File: src/rtl/vic_pkg.sv
// vic_pkg: shared PC width, defaults and next-PC source encoding for the vector/PC path.
package vic_pkg;
  localparam int PC_W = 32;
  localparam int DEF_PC_STEP = 4;
  localparam logic [PC_W-1:0] DEF_RESET_PC = 32'h0000_0000;
  localparam int DEF_STACK_DEPTH = 4;
  typedef enum logic [1:0] {SEQ, BRANCH, VECTOR, RETI} pc_src_e;
endpackage

File: src/rtl/ret_stack.sv
// ret_stack: return-address LIFO; simultaneous push and pop leave the pointer alone.
module ret_stack
  import vic_pkg::*;
#(
  parameter int DEPTH = DEF_STACK_DEPTH
) (
  input  logic            i_clk,
  input  logic            i_rst,
  input  logic            i_push,
  input  logic            i_pop,
  input  logic [PC_W-1:0] i_din,
  output logic [PC_W-1:0] o_top,
  output logic            o_full,
  output logic            o_empty,
  output logic [2:0]      o_count
);
  localparam int AW = DEPTH > 1 ? $clog2(DEPTH) : 1;
  logic [PC_W-1:0] r_mem [DEPTH];
  logic [2:0]      r_cnt;
  logic [AW-1:0]   w_wr_idx, w_rd_idx;
  logic            w_do_push, w_do_pop;
  assign w_wr_idx  = AW'(r_cnt);
  assign w_rd_idx  = AW'(r_cnt - 3'd1);
  assign w_do_push = i_push && !i_pop && !o_full;
  assign w_do_pop  = i_pop && !i_push && !o_empty;
  assign o_full    = r_cnt == 3'(DEPTH);
  assign o_empty   = r_cnt == 3'd0;
  assign o_count   = r_cnt;
  assign o_top     = r_mem[w_rd_idx];
  // Entry contents need no reset; occupancy alone defines validity.
  always_ff @(posedge i_clk)
    if (w_do_push) r_mem[w_wr_idx] <= i_din;
  always_ff @(posedge i_clk or negedge i_rst)
    if (!i_rst) r_cnt <= 3'd0;
    else r_cnt <= w_do_push ? r_cnt + 3'd1 : w_do_pop ? r_cnt - 3'd1 : r_cnt;
endmodule

File: src/rtl/irq_pc_unit.sv
// irq_pc_unit: fetch PC sequencer with vectored interrupt entry, nested return stack
// and sticky overflow/underflow flags.
module irq_pc_unit
  import vic_pkg::*;
#(
  parameter logic [PC_W-1:0] RESET_PC    = DEF_RESET_PC,
  parameter int              PC_STEP     = DEF_PC_STEP,
  parameter int              STACK_DEPTH = DEF_STACK_DEPTH
) (
  input  logic            i_clk,
  input  logic            i_rst,
  input  logic            i_PC_stall,
  input  logic            i_branch_en,
  input  logic [PC_W-1:0] i_branch_addr,
  input  logic            i_VIC_PC_ctrl,
  input  logic [PC_W-1:0] i_VIC_iaddr,
  input  logic            i_reti,
  input  logic            i_clr_err,
  output logic [PC_W-1:0] o_PC,
  output logic            o_int_ack,
  output logic [2:0]      o_nest_level,
  output logic            o_in_isr,
  output logic            o_stack_ovf,
  output logic            o_stack_unf
);
  logic [PC_W-1:0] r_pc, w_pc_nxt, w_top, w_seq;
  logic            r_ack, r_ovf, r_unf;
  logic            w_full, w_empty, w_run, w_vec_acc, w_push, w_pop, w_ovf_set, w_unf_set, w_clr;
  pc_src_e         w_src;
  assign w_run     = !i_PC_stall;
  assign w_seq     = r_pc + PC_W'(PC_STEP);
  assign w_vec_acc = w_run && i_VIC_PC_ctrl && (i_reti || !w_full);
  assign w_push    = w_run && i_VIC_PC_ctrl && !i_reti && !w_full;
  assign w_pop     = w_run && !i_VIC_PC_ctrl && i_reti && !w_empty;
  assign w_ovf_set = w_run && i_VIC_PC_ctrl && !i_reti && w_full;
  assign w_unf_set = w_run && !i_VIC_PC_ctrl && i_reti && w_empty;
  assign w_clr     = w_run && i_clr_err;
  // Refused vectors and empty-stack returns fall through to the sequential/branch path.
  always_comb begin
    w_src    = w_vec_acc ? VECTOR : w_pop ? RETI : i_branch_en ? BRANCH : SEQ;
    w_pc_nxt = !w_run ? r_pc : w_src == VECTOR ? i_VIC_iaddr : w_src == RETI ? w_top :
               w_src == BRANCH ? i_branch_addr : w_seq;
  end
  ret_stack #(.DEPTH(STACK_DEPTH)) u_stack (
    .i_clk   (i_clk),
    .i_rst   (i_rst),
    .i_push  (w_push),
    .i_pop   (w_pop),
    .i_din   (i_branch_en ? i_branch_addr : w_seq),
    .o_top   (w_top),
    .o_full  (w_full),
    .o_empty (w_empty),
    .o_count (o_nest_level)
  );
  always_ff @(posedge i_clk or negedge i_rst)
    if (!i_rst) begin
      r_pc  <= RESET_PC;
      r_ack <= 1'b0;
      r_ovf <= 1'b0;
      r_unf <= 1'b0;
    end else begin
      r_pc  <= w_pc_nxt;
      r_ack <= w_vec_acc;
      r_ovf <= (r_ovf && !w_clr) || w_ovf_set;
      r_unf <= (r_unf && !w_clr) || w_unf_set;
    end
  assign o_PC        = r_pc;
  assign o_int_ack   = r_ack;
  assign o_in_isr    = o_nest_level != 3'd0;
  assign o_stack_ovf = r_ovf;
  assign o_stack_unf = r_unf;
endmodule

File: config.mk
export PLATFORM = ihp-sg13g2
export DESIGN_NAME = irq_pc_unit
export DESIGN_NICKNAME = d
export VERILOG_FILES = /design/src/rtl/vic_pkg.sv /design/src/rtl/ret_stack.sv /design/src/rtl/irq_pc_unit.sv
export SDC_FILE = /design/constraint.sdc
export NUM_CORES = 1
export LEC_CHECK = 0
export BUFFER_PORTS_ARGS = -buffer_cell sg13g2_buf_2
export CAP_MARGIN = 20
export CORE_UTILIZATION = 30
export CTS_CLUSTER_SIZE = 7
export DETAILED_ROUTE_END_ITERATION = 7
export HOLD_SLACK_MARGIN = 0.12
export MAX_ROUTING_LAYER = Metal4
export PLACE_DENSITY_LB_ADDON = 0.08
export SYNTH_ARGS = -nofsm -noshare
export SYNTH_HDL_FRONTEND = slang
export SYNTH_SLANG_ARGS = --single-unit
File: constraint.sdc
create_clock -name i_clk -period 3.25 [get_ports i_clk]
set_clock_uncertainty 0.1 [all_clocks]
set_input_delay 0.65 -clock i_clk [delete_from_list [all_inputs] [get_ports i_clk]]
set_output_delay 0.65 -clock i_clk [all_outputs]
set_load 0.05 [all_outputs]
### Word level (Yosys, flattened, before mapping)

Memories as Yosys holds them, arrays and structs flattened.
Cells that the tools add are included.

* eq/ne operators: 4
* mux-type cells: 11
* add/subtract/negate cells: 3
* reduce and logical (&&, ||, !) cells: 30

Operators by type and width (count)
* two-way mux 32 bit: 4
* adder 32 x 3 -> 32 bit, second input constant: 1
* logical AND 1 bit: 16
* logical NOT 1 bit: 8
* two-way mux 3 bit: 2
* equality test 2 bit, second input constant: 2
* two-way mux 2 bit: 2
* adder 3 x 1 -> 3 bit, second input constant: 1
* equality test 3 bit, second input constant: 1
* logical NOT 3 bit: 1
* logical OR 1 bit: 3
* two-way mux 1 bit: 3
* nonzero test 3 bit: 1
* subtractor 3 x 1 -> 3 bit, second input constant: 1
* equality test 2 x 1 -> 1 bit, second input constant: 1
* nonzero test 2 bit: 1

* output and inout port bits: 39
* logic and storage cells: 54
* register bits after elaboration: 38
* RAM bits: 128
* memories: 1

Memories
* u_stack.r_mem: words 4, bits a word 32, rd ports 1, clocked after memory_dff 0, wr ports 1, RTL line ret_stack.sv:18 `logic [PC_W-1:0] r_mem [DEPTH];`

### Logic depth before layout (Yosys ltp)

Gate-level depths: netlist of run 1.

* depth after elaboration: 10
* depth in mapped cells: 10

### Cells and area by module

Synthesis of run 1 repeated with hierarchy kept, for this count alone.

* cell total of the unflattened synthesis: 807
* area total of the unflattened synthesis: 16650.3 um^2

Modules (own cells, without submodules)
* ret_stack: cells each 339, area each 10608.8 um^2, times used 1
* irq_pc_unit: cells each 468, area each 6041.5 um^2, times used 1

### Least setup slack after synthesis of run 1

Ideal clock, no wire load.

* kind: in2reg
* from: in i_PC_stall
* to: reg r_pc[15] (netlist: o_PC[15])
* path slack: 1.449 ns
* cell stages on the path: 8
* required time: 3.032 ns
* library setup time: 0.118 ns
* arrival: 1.583 ns
* path through: buf_2 > inv_1 > buf_1 > and2_1 > nand2_1 > buf_1 > a221oi_1 > a21o_1

* longest elaborated chain between the ends: 10
* elaborated cells between the ends (all ways): 14
* classes of those cells: eq/ne (3); mux (5); reduce/logical (6)

RTL lines
* start: declaration: RTL line irq_pc_unit.sv:12 `input logic i_PC_stall,`
* logical NOT 1 bit: RTL line irq_pc_unit.sv:30 `assign w_run = !i_PC_stall;`
* logical AND 1 bit (3 in series): RTL line irq_pc_unit.sv:34 `assign w_pop = w_run && !i_VIC_PC_ctrl && i_reti && !w_empty;`
* two-way mux 2 bit (2 in series): RTL line irq_pc_unit.sv:40 `w_src = w_vec_acc ? VECTOR : w_pop ? RETI : i_branch_en ? BRANCH : SEQ;`
* equality test 2 x 1 -> 1 bit: RTL line irq_pc_unit.sv:42 `w_src == BRANCH ? i_branch_addr : w_seq;`
* two-way mux 32 bit: RTL line irq_pc_unit.sv:42
* two-way mux 32 bit (2 in series): RTL line irq_pc_unit.sv:41 `w_pc_nxt = !w_run ? r_pc : w_src == VECTOR ? i_VIC_iaddr : w_src == RETI ? w_top :`
* end signal: assignment: RTL line irq_pc_unit.sv:62 `r_pc <= w_pc_nxt;`
* end: declaration: RTL line irq_pc_unit.sv:26 `logic [PC_W-1:0] r_pc, w_pc_nxt, w_top, w_seq;`

Parallel ways exist; a longest one is shown, timed or not.
A chain may end at the register's enable or synchronous reset.

### Worst setup path after layout of run 1

* from: reg u_stack.r_cnt[1] (netlist: u_stack.o_count[1])
* to: out o_nest_level[1]

RTL lines
* start: declaration: RTL line ret_stack.sv:19 `logic [2:0] r_cnt;`
* start signal: assignment: RTL line ret_stack.sv:35 `else r_cnt <= w_do_push ? r_cnt + 3'd1 : w_do_pop ? r_cnt - 3'd1 : r_cnt;`
* end: declaration: RTL line irq_pc_unit.sv:21 `output logic [2:0] o_nest_level,`

No word-level cell between the ends.

==> results of run 1 <==
## per-stage QoR
stage,std cells,power (mW),setup WS (ns)
floorplan,1046,5.64,1.45
global placement,1159,6.29,0.967
detailed placement,1159,6.29,0.996
CTS,1214,8.47,0.953
global route,1214,8.82,0.822
finish,1214,8.40,0.981
## state kept, by name, indices dropped and copies added (netlist names)
signal and count:
o_PC 32, o_int_ack 1, o_stack_ovf 1, o_stack_unf 1
u_stack.o_count 3, u_stack.r_mem 128
## layer usage
metal / global-route usage, % / up-vias
Metal1: - / 3839
Metal2: 15.8 / 3453
Metal3: 14.3 / 71
Metal4: 0.00600 / 0
Metal5: - / -
## worst max-delay path by stage
stage	from	endpoint	slack, ns	depth (start not counted)
after floorplan	i_PC_stall	o_PC[15]	1.45	8
after global placement	i_branch_en	o_PC[19]	0.97	8
after detailed placement	i_branch_en	o_PC[19]	1.0	8
after CTS	u_stack.o_count[1]	o_nest_level[1]	0.95	3
after global routing	o_PC[6]	u_stack.r_mem[0][31]	0.82	6
final	u_stack.o_count[1]	o_nest_level[1]	0.98	3
## cell families (layout without fill, tap and decap cells)
group,after synthesis,after routing,share of synthesized area (%)
muxes,55,55,10.2
other,1,128,0.0451
AOI/OAI and AO/OA,252,252,15.3
DFF,166,166,50.6
and+or+nand+nor,303,303,15.8
xor gates and xnor gates,25,25,2.26
buffers and inverters,117,285,5.81
## worst reg2reg max path, stage delays in order (launching register included)
cell	delay [ns]
sg13g2_dfrbpq_1	0.28
sg13g2_nand4_1	0.40
sg13g2_buf_2	0.22
sg13g2_nor4_2	0.29
sg13g2_nand2_1	0.13
sg13g2_xnor2_1	0.15
sg13g2_o21ai_1	0.36
sg13g2_o21ai_1	0.13
## cells in the final DEF (no fill, tap or decap), drive strengths merged, types with 8 or more instances in the layout
cell type,synthesis,final
nand2,154,154
mux4,32,32
o21ai,170,170
buf,89,251
a221oi,20,20
nor2,29,29
mux2,23,23
a21o,11,11
nand4,13,13
nor4,8,8
a22oi,13,13
nor3,14,14
xnor2,17,17
nand2b,35,35
tiehi,1,128
a21oi,38,38
nand3,18,18
xor2,8,8
inv,28,34
and2,10,10
dfrbpq,166,166
## power breakdown
group	switching [mW]	internal, mW
Sequential	0.346	3.89
Combinational	1.09	0.905
Clock	0.698	1.47
Total	2.14	6.26
## cell type report
class / instances / area share (%)
flip-flops and latches: 166 / 41.9
tie cells: 128 / 4.78
inverters: 28 / 0.784
clock inverters: 6 / 0.168
repair buffers: 202 / 8.59
clock buffers: 49 / 7.74
multi-input cells: 635 / 36.1
==> report_table.html, run 1 <==
<table>
<tr><th>Metric</th><th>Value</th></tr>
<tr><th colspan="2">Synthesis</th></tr>
<tr><td>Area of the mapped netlist</td><td>16100 µm²</td></tr>
<tr><td>Number of distinct library cells after synthesis</td><td>35</td></tr>
<tr><td>Flop and latch count out of synthesis</td><td>166</td></tr>
<tr><td>Synth warn</td><td>1</td></tr>
<tr><td>Instance count of the mapped netlist</td><td>919</td></tr>
<tr><td>Sequential fraction of the synthesis area</td><td>50.6%</td></tr>
<tr><td>Area fraction of the dominant cell type after synthesis</td><td>50.6%</td></tr>
<tr><td>Top cells by count, synth</td><td>sg13g2_o21ai_1, sg13g2_dfrbpq_1, sg13g2_nand2_1</td></tr>
<tr><td>Top cells by area, synth</td><td>sg13g2_dfrbpq_1, sg13g2_o21ai_1, sg13g2_mux4_1, sg13g2_nand2_1, sg13g2_buf_1</td></tr>
<tr><td>Most frequently used cell type in the post-synthesis netlist</td><td>sg13g2_o21ai_1</td></tr>
<tr><td>Post-synthesis average cell area</td><td>17.5 µm²</td></tr>
<tr><td>Synth Flop Type</td><td>sg13g2_dfrbpq_1</td></tr>
<tr><td>Cell accounting for the most synthesized area</td><td>sg13g2_dfrbpq_1</td></tr>
<tr><th colspan="2">Clocking</th></tr>
<tr><td>Sinks on Clock Net</td><td>166</td></tr>
<tr><td>Number of buffers inserted for hold repair after clock tree synthesis</td><td>0</td></tr>
<tr><td>TritonCTS clock tree</td><td>done</td></tr>
<tr><td>Number of resized instances in the post-cts repair step</td><td>0</td></tr>
<tr><td>Post CTS Setup Buffer Count</td><td>0</td></tr>
<tr><td>Clock latency on the worst-skew pair</td><td>0.38 ns</td></tr>
<tr><td>Clock transition time at the flip-flop clock pins of the worst setup and hold paths</td><td>0.03 ns</td></tr>
<tr><td>Clock root cell</td><td>sg13g2_buf_8</td></tr>
<tr><td>Max Buffers Root-to-Sink</td><td>3</td></tr>
<tr><td>Number of CTS-inserted buffers</td><td>49</td></tr>
<tr><td>Htree depth</td><td>5</td></tr>
<tr><th colspan="2">Setup path</th></tr>
<tr><td>Critical Path Most Common Cell</td><td>sg13g2_buf_1</td></tr>
<tr><td>Largest incremental delay on the critical path</td><td>0.33 ns</td></tr>
<tr><td>Critical register-to-register path endpoint</td><td>u_stack.r_mem[2][20]</td></tr>
<tr><td>Count of buffer and inverter cells on the critical path</td><td>3</td></tr>
<tr><td>RR Startpoint</td><td>o_PC[2]</td></tr>
<tr><td>Kind of cell adding the most delay to the critical path</td><td>buffers and inverters</td></tr>
<tr><td>Ordered list of cells on the worst path</td><td>buf_1, buf_1, buf_2</td></tr>
<tr><td>Type of the worst setup path</td><td>register to output port</td></tr>
<tr><td>Startpoint kind of the worst setup timing path</td><td>register</td></tr>
<tr><td>CP required</td><td>2.50 ns</td></tr>
<tr><td>Worst Reg-to-Reg Cells</td><td>7</td></tr>
<tr><td>Crit end category</td><td>output port</td></tr>
<tr><td>Slack of the worst reg-to-reg path</td><td>1.05 ns</td></tr>
<tr><td>Data arrival at the endpoint of the critical path</td><td>1.52 ns</td></tr>
<tr><td>Top fanout value on the critical path</td><td>8</td></tr>
<tr><td>Critical Path Slowest Stage Cell</td><td>sg13g2_buf_1</td></tr>
<tr><th colspan="2">GRT</th></tr>
<tr><td>Via count of the first global-routing pass</td><td>7968</td></tr>
<tr><td>Largest net degree at the start of global routing</td><td>17</td></tr>
<tr><td>Initial antenna violation count</td><td>0</td></tr>
<tr><td>First-pass GRT wire length</td><td>60.1 mm</td></tr>
<tr><td>Global routing usage summed across all routing layers</td><td>10.4%</td></tr>
<tr><td>Leftover overflow at the end of global routing</td><td>0</td></tr>
<tr><th colspan="2">Floorplan</th></tr>
<tr><td>Std-Cell Core Area</td><td>52400 µm²</td></tr>
<tr><td>Overall die width</td><td>267 µm</td></tr>
<tr><td>Initial core utilization</td><td>30.7%</td></tr>
<tr><td>Die H</td><td>267 µm</td></tr>
<tr><td>DIE AREA</td><td>71000 µm²</td></tr>
<tr><td>Site Rows</td><td>60</td></tr>
<tr><td>Number of ports placed on the die boundary</td><td>110</td></tr>
<tr><td>Well-tap cell count</td><td>0</td></tr>
<tr><th colspan="2">Route</th></tr>
<tr><td>Remaining number of nets flagged by the antenna check after routing</td><td>0</td></tr>
<tr><td>Routed wire length on Metal4</td><td>389 µm</td></tr>
<tr><td>Initial drt markers</td><td>235</td></tr>
<tr><td>Final routed wire length divided by cell count</td><td>33.5 µm</td></tr>
<tr><td>Metal3 wirelength from detailed routing</td><td>21.1 mm</td></tr>
<tr><td>DRT Metal2 WL</td><td>19.1 mm</td></tr>
<tr><td>Uppermost layer routed</td><td>Metal4</td></tr>
<tr><td>Via count</td><td>7363</td></tr>
<tr><td>Vias per inst</td><td>6.07</td></tr>
<tr><td>Total wire length after detailed routing</td><td>40.6 mm</td></tr>
<tr><td>First-pass detailed-route iteration total</td><td>4</td></tr>
<tr><td>DRC errors left</td><td>0</td></tr>
<tr><th colspan="2">STA</th></tr>
<tr><td>Least-Margin Pin Slew</td><td>0.549 ns</td></tr>
<tr><td>Count of final setup violators</td><td>0</td></tr>
<tr><td>Final Hold Viols</td><td>0</td></tr>
<tr><td>Max-slew violation count</td><td>0</td></tr>
<tr><td>Setup TNS</td><td>0 ns</td></tr>
<tr><td>Final period util</td><td>69.8%</td></tr>
<tr><td>Slew Limit Headroom</td><td>78.1%</td></tr>
<tr><td>Max Clk Rate</td><td>0.441 GHz</td></tr>
<tr><td>Unrepaired setup endpoints after global routing</td><td>false</td></tr>
<tr><td>Period minus WS final</td><td>2.27 ns</td></tr>
<tr><td>Worst hold slack after final layout</td><td>0.180 ns</td></tr>
<tr><td>Number of max-fanout violations in the final report</td><td>1</td></tr>
<tr><th colspan="2">Placed design</th></tr>
<tr><td>Dpl hpwl</td><td>32.6 mm</td></tr>
<tr><td>Gpl congestion</td><td>0.643</td></tr>
<tr><td>Placed cell areas</td><td>17900 µm²</td></tr>
<tr><td>IO Port Bufs</td><td>109</td></tr>
<tr><th colspan="2">Hold path</th></tr>
<tr><td>Hold path depth</td><td>2</td></tr>
<tr><td>Launch instance of the worst min-delay path</td><td>u_stack.r_mem[2][18]</td></tr>
<tr><td>Destination of the worst hold path</td><td>u_stack.r_mem[2][18]</td></tr>
<tr><td>Tightest Hold Check Type</td><td>register to register</td></tr>
<tr><th colspan="2">Cells and area</th></tr>
<tr><td>Share of cells above drive strength 1</td><td>13.8%</td></tr>
<tr><td>Final design utilization</td><td>37.1%</td></tr>
<tr><td>Filler cell count</td><td>3403</td></tr>
<tr><td>Signed area change from the synthesized netlist to the final layout</td><td>20.8%</td></tr>
<tr><td>Diodes inserted</td><td>0</td></tr>
<tr><td>Layout Nets</td><td>1281</td></tr>
<tr><td>Area used by sequential logic in the layout</td><td>8130 µm²</td></tr>
<tr><td>Multi-input gate area</td><td>7010 µm²</td></tr>
<tr><td>Post-route standard cell area excluding fillers</td><td>19400 µm²</td></tr>
<tr><th colspan="2">Run status</th></tr>
<tr><td>Outcome</td><td>finished with violations</td></tr>
<tr><td>Failing checks</td><td>fanout limit</td></tr>
<tr><th colspan="2">Power and ir drop</th></tr>
<tr><td>Leakage power figure</td><td>2150 nW</td></tr>
<tr><td>Maximum vdd drop</td><td>4150 µV</td></tr>
<tr><td>Power per cell area</td><td>432 nW/µm²</td></tr>
<tr><th colspan="2">Job</th></tr>
<tr><td>Max-cap check violation count</td><td>0</td></tr>
</table>
Note: power is estimated with default switching activity, not from simulation.
==> inputs of run 2 (changes only) <==
==> constraint.sdc (replaced) <==
create_clock -name i_clk -period 2.1 [get_ports i_clk]
set_clock_uncertainty 0.1 [all_clocks]
set_input_delay 0.42 -clock i_clk [delete_from_list [all_inputs] [get_ports i_clk]]
set_output_delay 0.42 -clock i_clk [all_outputs]
set_load 0.05 [all_outputs]
==> report_table.html, run 2 (same netlist as run 1, synthesis figures left out) <==
<table>
<tr><th>Metric</th><th>Value</th></tr>
<tr><th colspan="2">Run status</th></tr>
<tr><td>Outcome</td><td>finished with violations</td></tr>
<tr><td>Failing checks</td><td>fanout limit</td></tr>
<tr><th colspan="2">STA</th></tr>
<tr><td>Period minus WS final</td><td>1.94 ns</td></tr>
<tr><td>Final Hold Viols</td><td>0</td></tr>
<tr><td>Max Clk Rate</td><td>0.517 GHz</td></tr>
<tr><td>Final period util</td><td>92.2%</td></tr>
<tr><td>Slew Limit Headroom</td><td>81.8%</td></tr>
<tr><td>Least-Margin Pin Slew</td><td>0.457 ns</td></tr>
<tr><td>Setup TNS</td><td>0 ns</td></tr>
<tr><td>Unrepaired setup endpoints after global routing</td><td>false</td></tr>
<tr><td>Number of max-fanout violations in the final report</td><td>1</td></tr>
<tr><td>Count of final setup violators</td><td>0</td></tr>
<tr><td>Post-route worst setup slack</td><td>0.165 ns</td></tr>
<tr><td>Max-slew violation count</td><td>0</td></tr>
<tr><th colspan="2">Clocking</th></tr>
<tr><td>TritonCTS clock tree</td><td>done</td></tr>
<tr><td>Clock root cell</td><td>sg13g2_buf_8</td></tr>
<tr><td>Clock transition time at the flip-flop clock pins of the worst setup and hold paths</td><td>0.03 ns</td></tr>
<tr><td>Clock latency on the worst-skew pair</td><td>0.37 ns</td></tr>
<tr><td>Max Buffers Root-to-Sink</td><td>3</td></tr>
<tr><td>Post CTS Setup Buffer Count</td><td>0</td></tr>
<tr><td>Htree depth</td><td>5</td></tr>
<tr><td>Number of buffers inserted for hold repair after clock tree synthesis</td><td>2</td></tr>
<tr><td>Sinks on Clock Net</td><td>166</td></tr>
<tr><td>Number of resized instances in the post-cts repair step</td><td>0</td></tr>
<tr><td>Number of CTS-inserted buffers</td><td>49</td></tr>
<tr><th colspan="2">Setup path</th></tr>
<tr><td>RR Startpoint</td><td>o_PC[12]</td></tr>
<tr><td>Type of the worst setup path</td><td>register to output port</td></tr>
<tr><td>Largest incremental delay on the critical path</td><td>0.30 ns</td></tr>
<tr><td>Launch point of the worst path</td><td>u_stack.o_count[1]</td></tr>
<tr><td>Critical Path Most Common Cell</td><td>sg13g2_buf_2</td></tr>
<tr><td>Startpoint kind of the worst setup timing path</td><td>register</td></tr>
<tr><td>Ordered list of cells on the worst path</td><td>buf_1, buf_2, buf_2</td></tr>
<tr><td>Top fanout value on the critical path</td><td>8</td></tr>
<tr><td>Crit end category</td><td>output port</td></tr>
<tr><td>Data arrival at the endpoint of the critical path</td><td>1.42 ns</td></tr>
<tr><td>CP required</td><td>1.58 ns</td></tr>
<tr><td>Critical Path Slowest Stage Cell</td><td>sg13g2_dfrbpq_1</td></tr>
<tr><th colspan="2">Floorplan</th></tr>
<tr><td>Std-Cell Core Area</td><td>52400 µm²</td></tr>
<tr><td>Die H</td><td>267 µm</td></tr>
<tr><td>Site Rows</td><td>60</td></tr>
<tr><td>Number of ports placed on the die boundary</td><td>110</td></tr>
<tr><td>Initial core utilization</td><td>30.7%</td></tr>
<tr><td>Overall die width</td><td>267 µm</td></tr>
<tr><td>DIE AREA</td><td>71000 µm²</td></tr>
<tr><td>Well-tap cell count</td><td>0</td></tr>
<tr><th colspan="2">Placed design</th></tr>
<tr><td>IO Port Bufs</td><td>109</td></tr>
<tr><td>Gpl congestion</td><td>0.648</td></tr>
<tr><td>Placed cell areas</td><td>18200 µm²</td></tr>
<tr><td>Dpl hpwl</td><td>32.9 mm</td></tr>
<tr><td>Placement Setup Slack</td><td>0.198 ns</td></tr>
<tr><th colspan="2">Cells and area</th></tr>
<tr><td>Commonest non-fill, non-tap cell in the layout</td><td>sg13g2_o21ai_1</td></tr>
<tr><td>Signed area change from the synthesized netlist to the final layout</td><td>23.1%</td></tr>
<tr><td>Share of cells above drive strength 1</td><td>14.4%</td></tr>
<tr><td>Diodes inserted</td><td>0</td></tr>
<tr><td>Number of flip-flops under the largest register name</td><td>128</td></tr>
<tr><td>Post-route standard cell area excluding fillers</td><td>19800 µm²</td></tr>
<tr><td>Layout Nets</td><td>1324</td></tr>
<tr><td>Register with the most flip-flops</td><td>u_stack.r_mem</td></tr>
<tr><td>Most frequent cells in the layout</td><td>sg13g2_o21ai_1, sg13g2_dfrbpq_1, sg13g2_nand2_1, sg13g2_tiehi, sg13g2_buf_2</td></tr>
<tr><td>Filler cell count</td><td>3328</td></tr>
<tr><td>Final design utilization</td><td>37.8%</td></tr>
<tr><th colspan="2">Route</th></tr>
<tr><td>Remaining number of nets flagged by the antenna check after routing</td><td>0</td></tr>
<tr><td>Final routed wire length divided by cell count</td><td>32.4 µm</td></tr>
<tr><td>Initial drt markers</td><td>356</td></tr>
<tr><td>First-pass detailed-route iteration total</td><td>4</td></tr>
<tr><td>DRC errors left</td><td>0</td></tr>
<tr><td>Via count</td><td>7455</td></tr>
<tr><td>Vias per inst</td><td>5.93</td></tr>
<tr><td>Total wire length after detailed routing</td><td>40.7 mm</td></tr>
<tr><th colspan="2">Job</th></tr>
<tr><td>Max-cap check violation count</td><td>0</td></tr>
<tr><th colspan="2">Hold path</th></tr>
<tr><td>Tightest Hold Check Type</td><td>input port to register</td></tr>
<tr><td>Launch instance of the worst min-delay path</td><td>i_VIC_iaddr[27]</td></tr>
<tr><th colspan="2">GRT</th></tr>
<tr><td>Initial antenna violation count</td><td>0</td></tr>
<tr><td>First-pass GRT wire length</td><td>60.6 mm</td></tr>
<tr><td>Global routing usage summed across all routing layers</td><td>10.4%</td></tr>
<tr><td>Largest net degree at the start of global routing</td><td>17</td></tr>
<tr><td>Via count of the first global-routing pass</td><td>8074</td></tr>
<tr><td>Leftover overflow at the end of global routing</td><td>0</td></tr>
<tr><th colspan="2">Power and ir drop</th></tr>
<tr><td>Maximum vdd drop</td><td>8040 µV</td></tr>
<tr><td>Power per cell area</td><td>658 nW/µm²</td></tr>
<tr><td>Leakage power figure</td><td>2140 nW</td></tr>
</table>
run 2: power breakdown:
part / switching [mW] / internal, mW
registers: 0.519 / 6.02
logic: 1.70 / 1.43
clock network: 1.08 / 2.27
run 2: per-stage QoR:
step,cells,hold slack (ns),power [mW]
after floorplan,1046,0.162,8.73
after global placement,1200,0.170,9.75
after detailed placement,1200,0.176,9.75
after CTS,1257,0.125,13.1
after global routing,1257,0.121,13.7
final,1257,0.150,13.0
run 2: worst max-delay path, delay by kind of cell (launching register included):
kind | cells | cell delay (ns)
buf+inv | 3 | 0.74
flops | 1 | 0.30
run 2: layer usage:
| metal | wire length, µm | vias to the layer above | track usage, % |
|---|---|---|---|
| Metal1 | - | 3925 | - |
| Metal2 | 19600 | 3446 | 16.2 |
| Metal3 | 20700 | 84 | 14.1 |
| Metal4 | 432 | 0 | 0 |
| Metal5 | 0 | - | - |
run 2: path summary, 6_finish.rpt:
path	to	depth (start not counted)	slack, ns
max in group asynchronous	o_PC[11]	2	1.31
max	o_nest_level[1]	3	0.16
min reg2reg	u_stack.r_mem[2][23]	2	0.18
max reg2reg	o_PC[27]	7	0.21
min	o_PC[27]	3	0.15
min in group asynchronous	o_PC[16]	1	0.20
run 2: final cells by class:
cell class | count | area, µm² | area share (%)
inverter | 28 | 152 | 0.770
clock buffer | 49 | 1500 | 7.60
timing repair buffer | 245 | 2040 | 10.3
multi-input combinational | 635 | 7010 | 35.4
clock inverter | 6 | 32.7 | 0.165
sequential | 166 | 8130 | 41.1
tie | 128 | 929 | 4.69
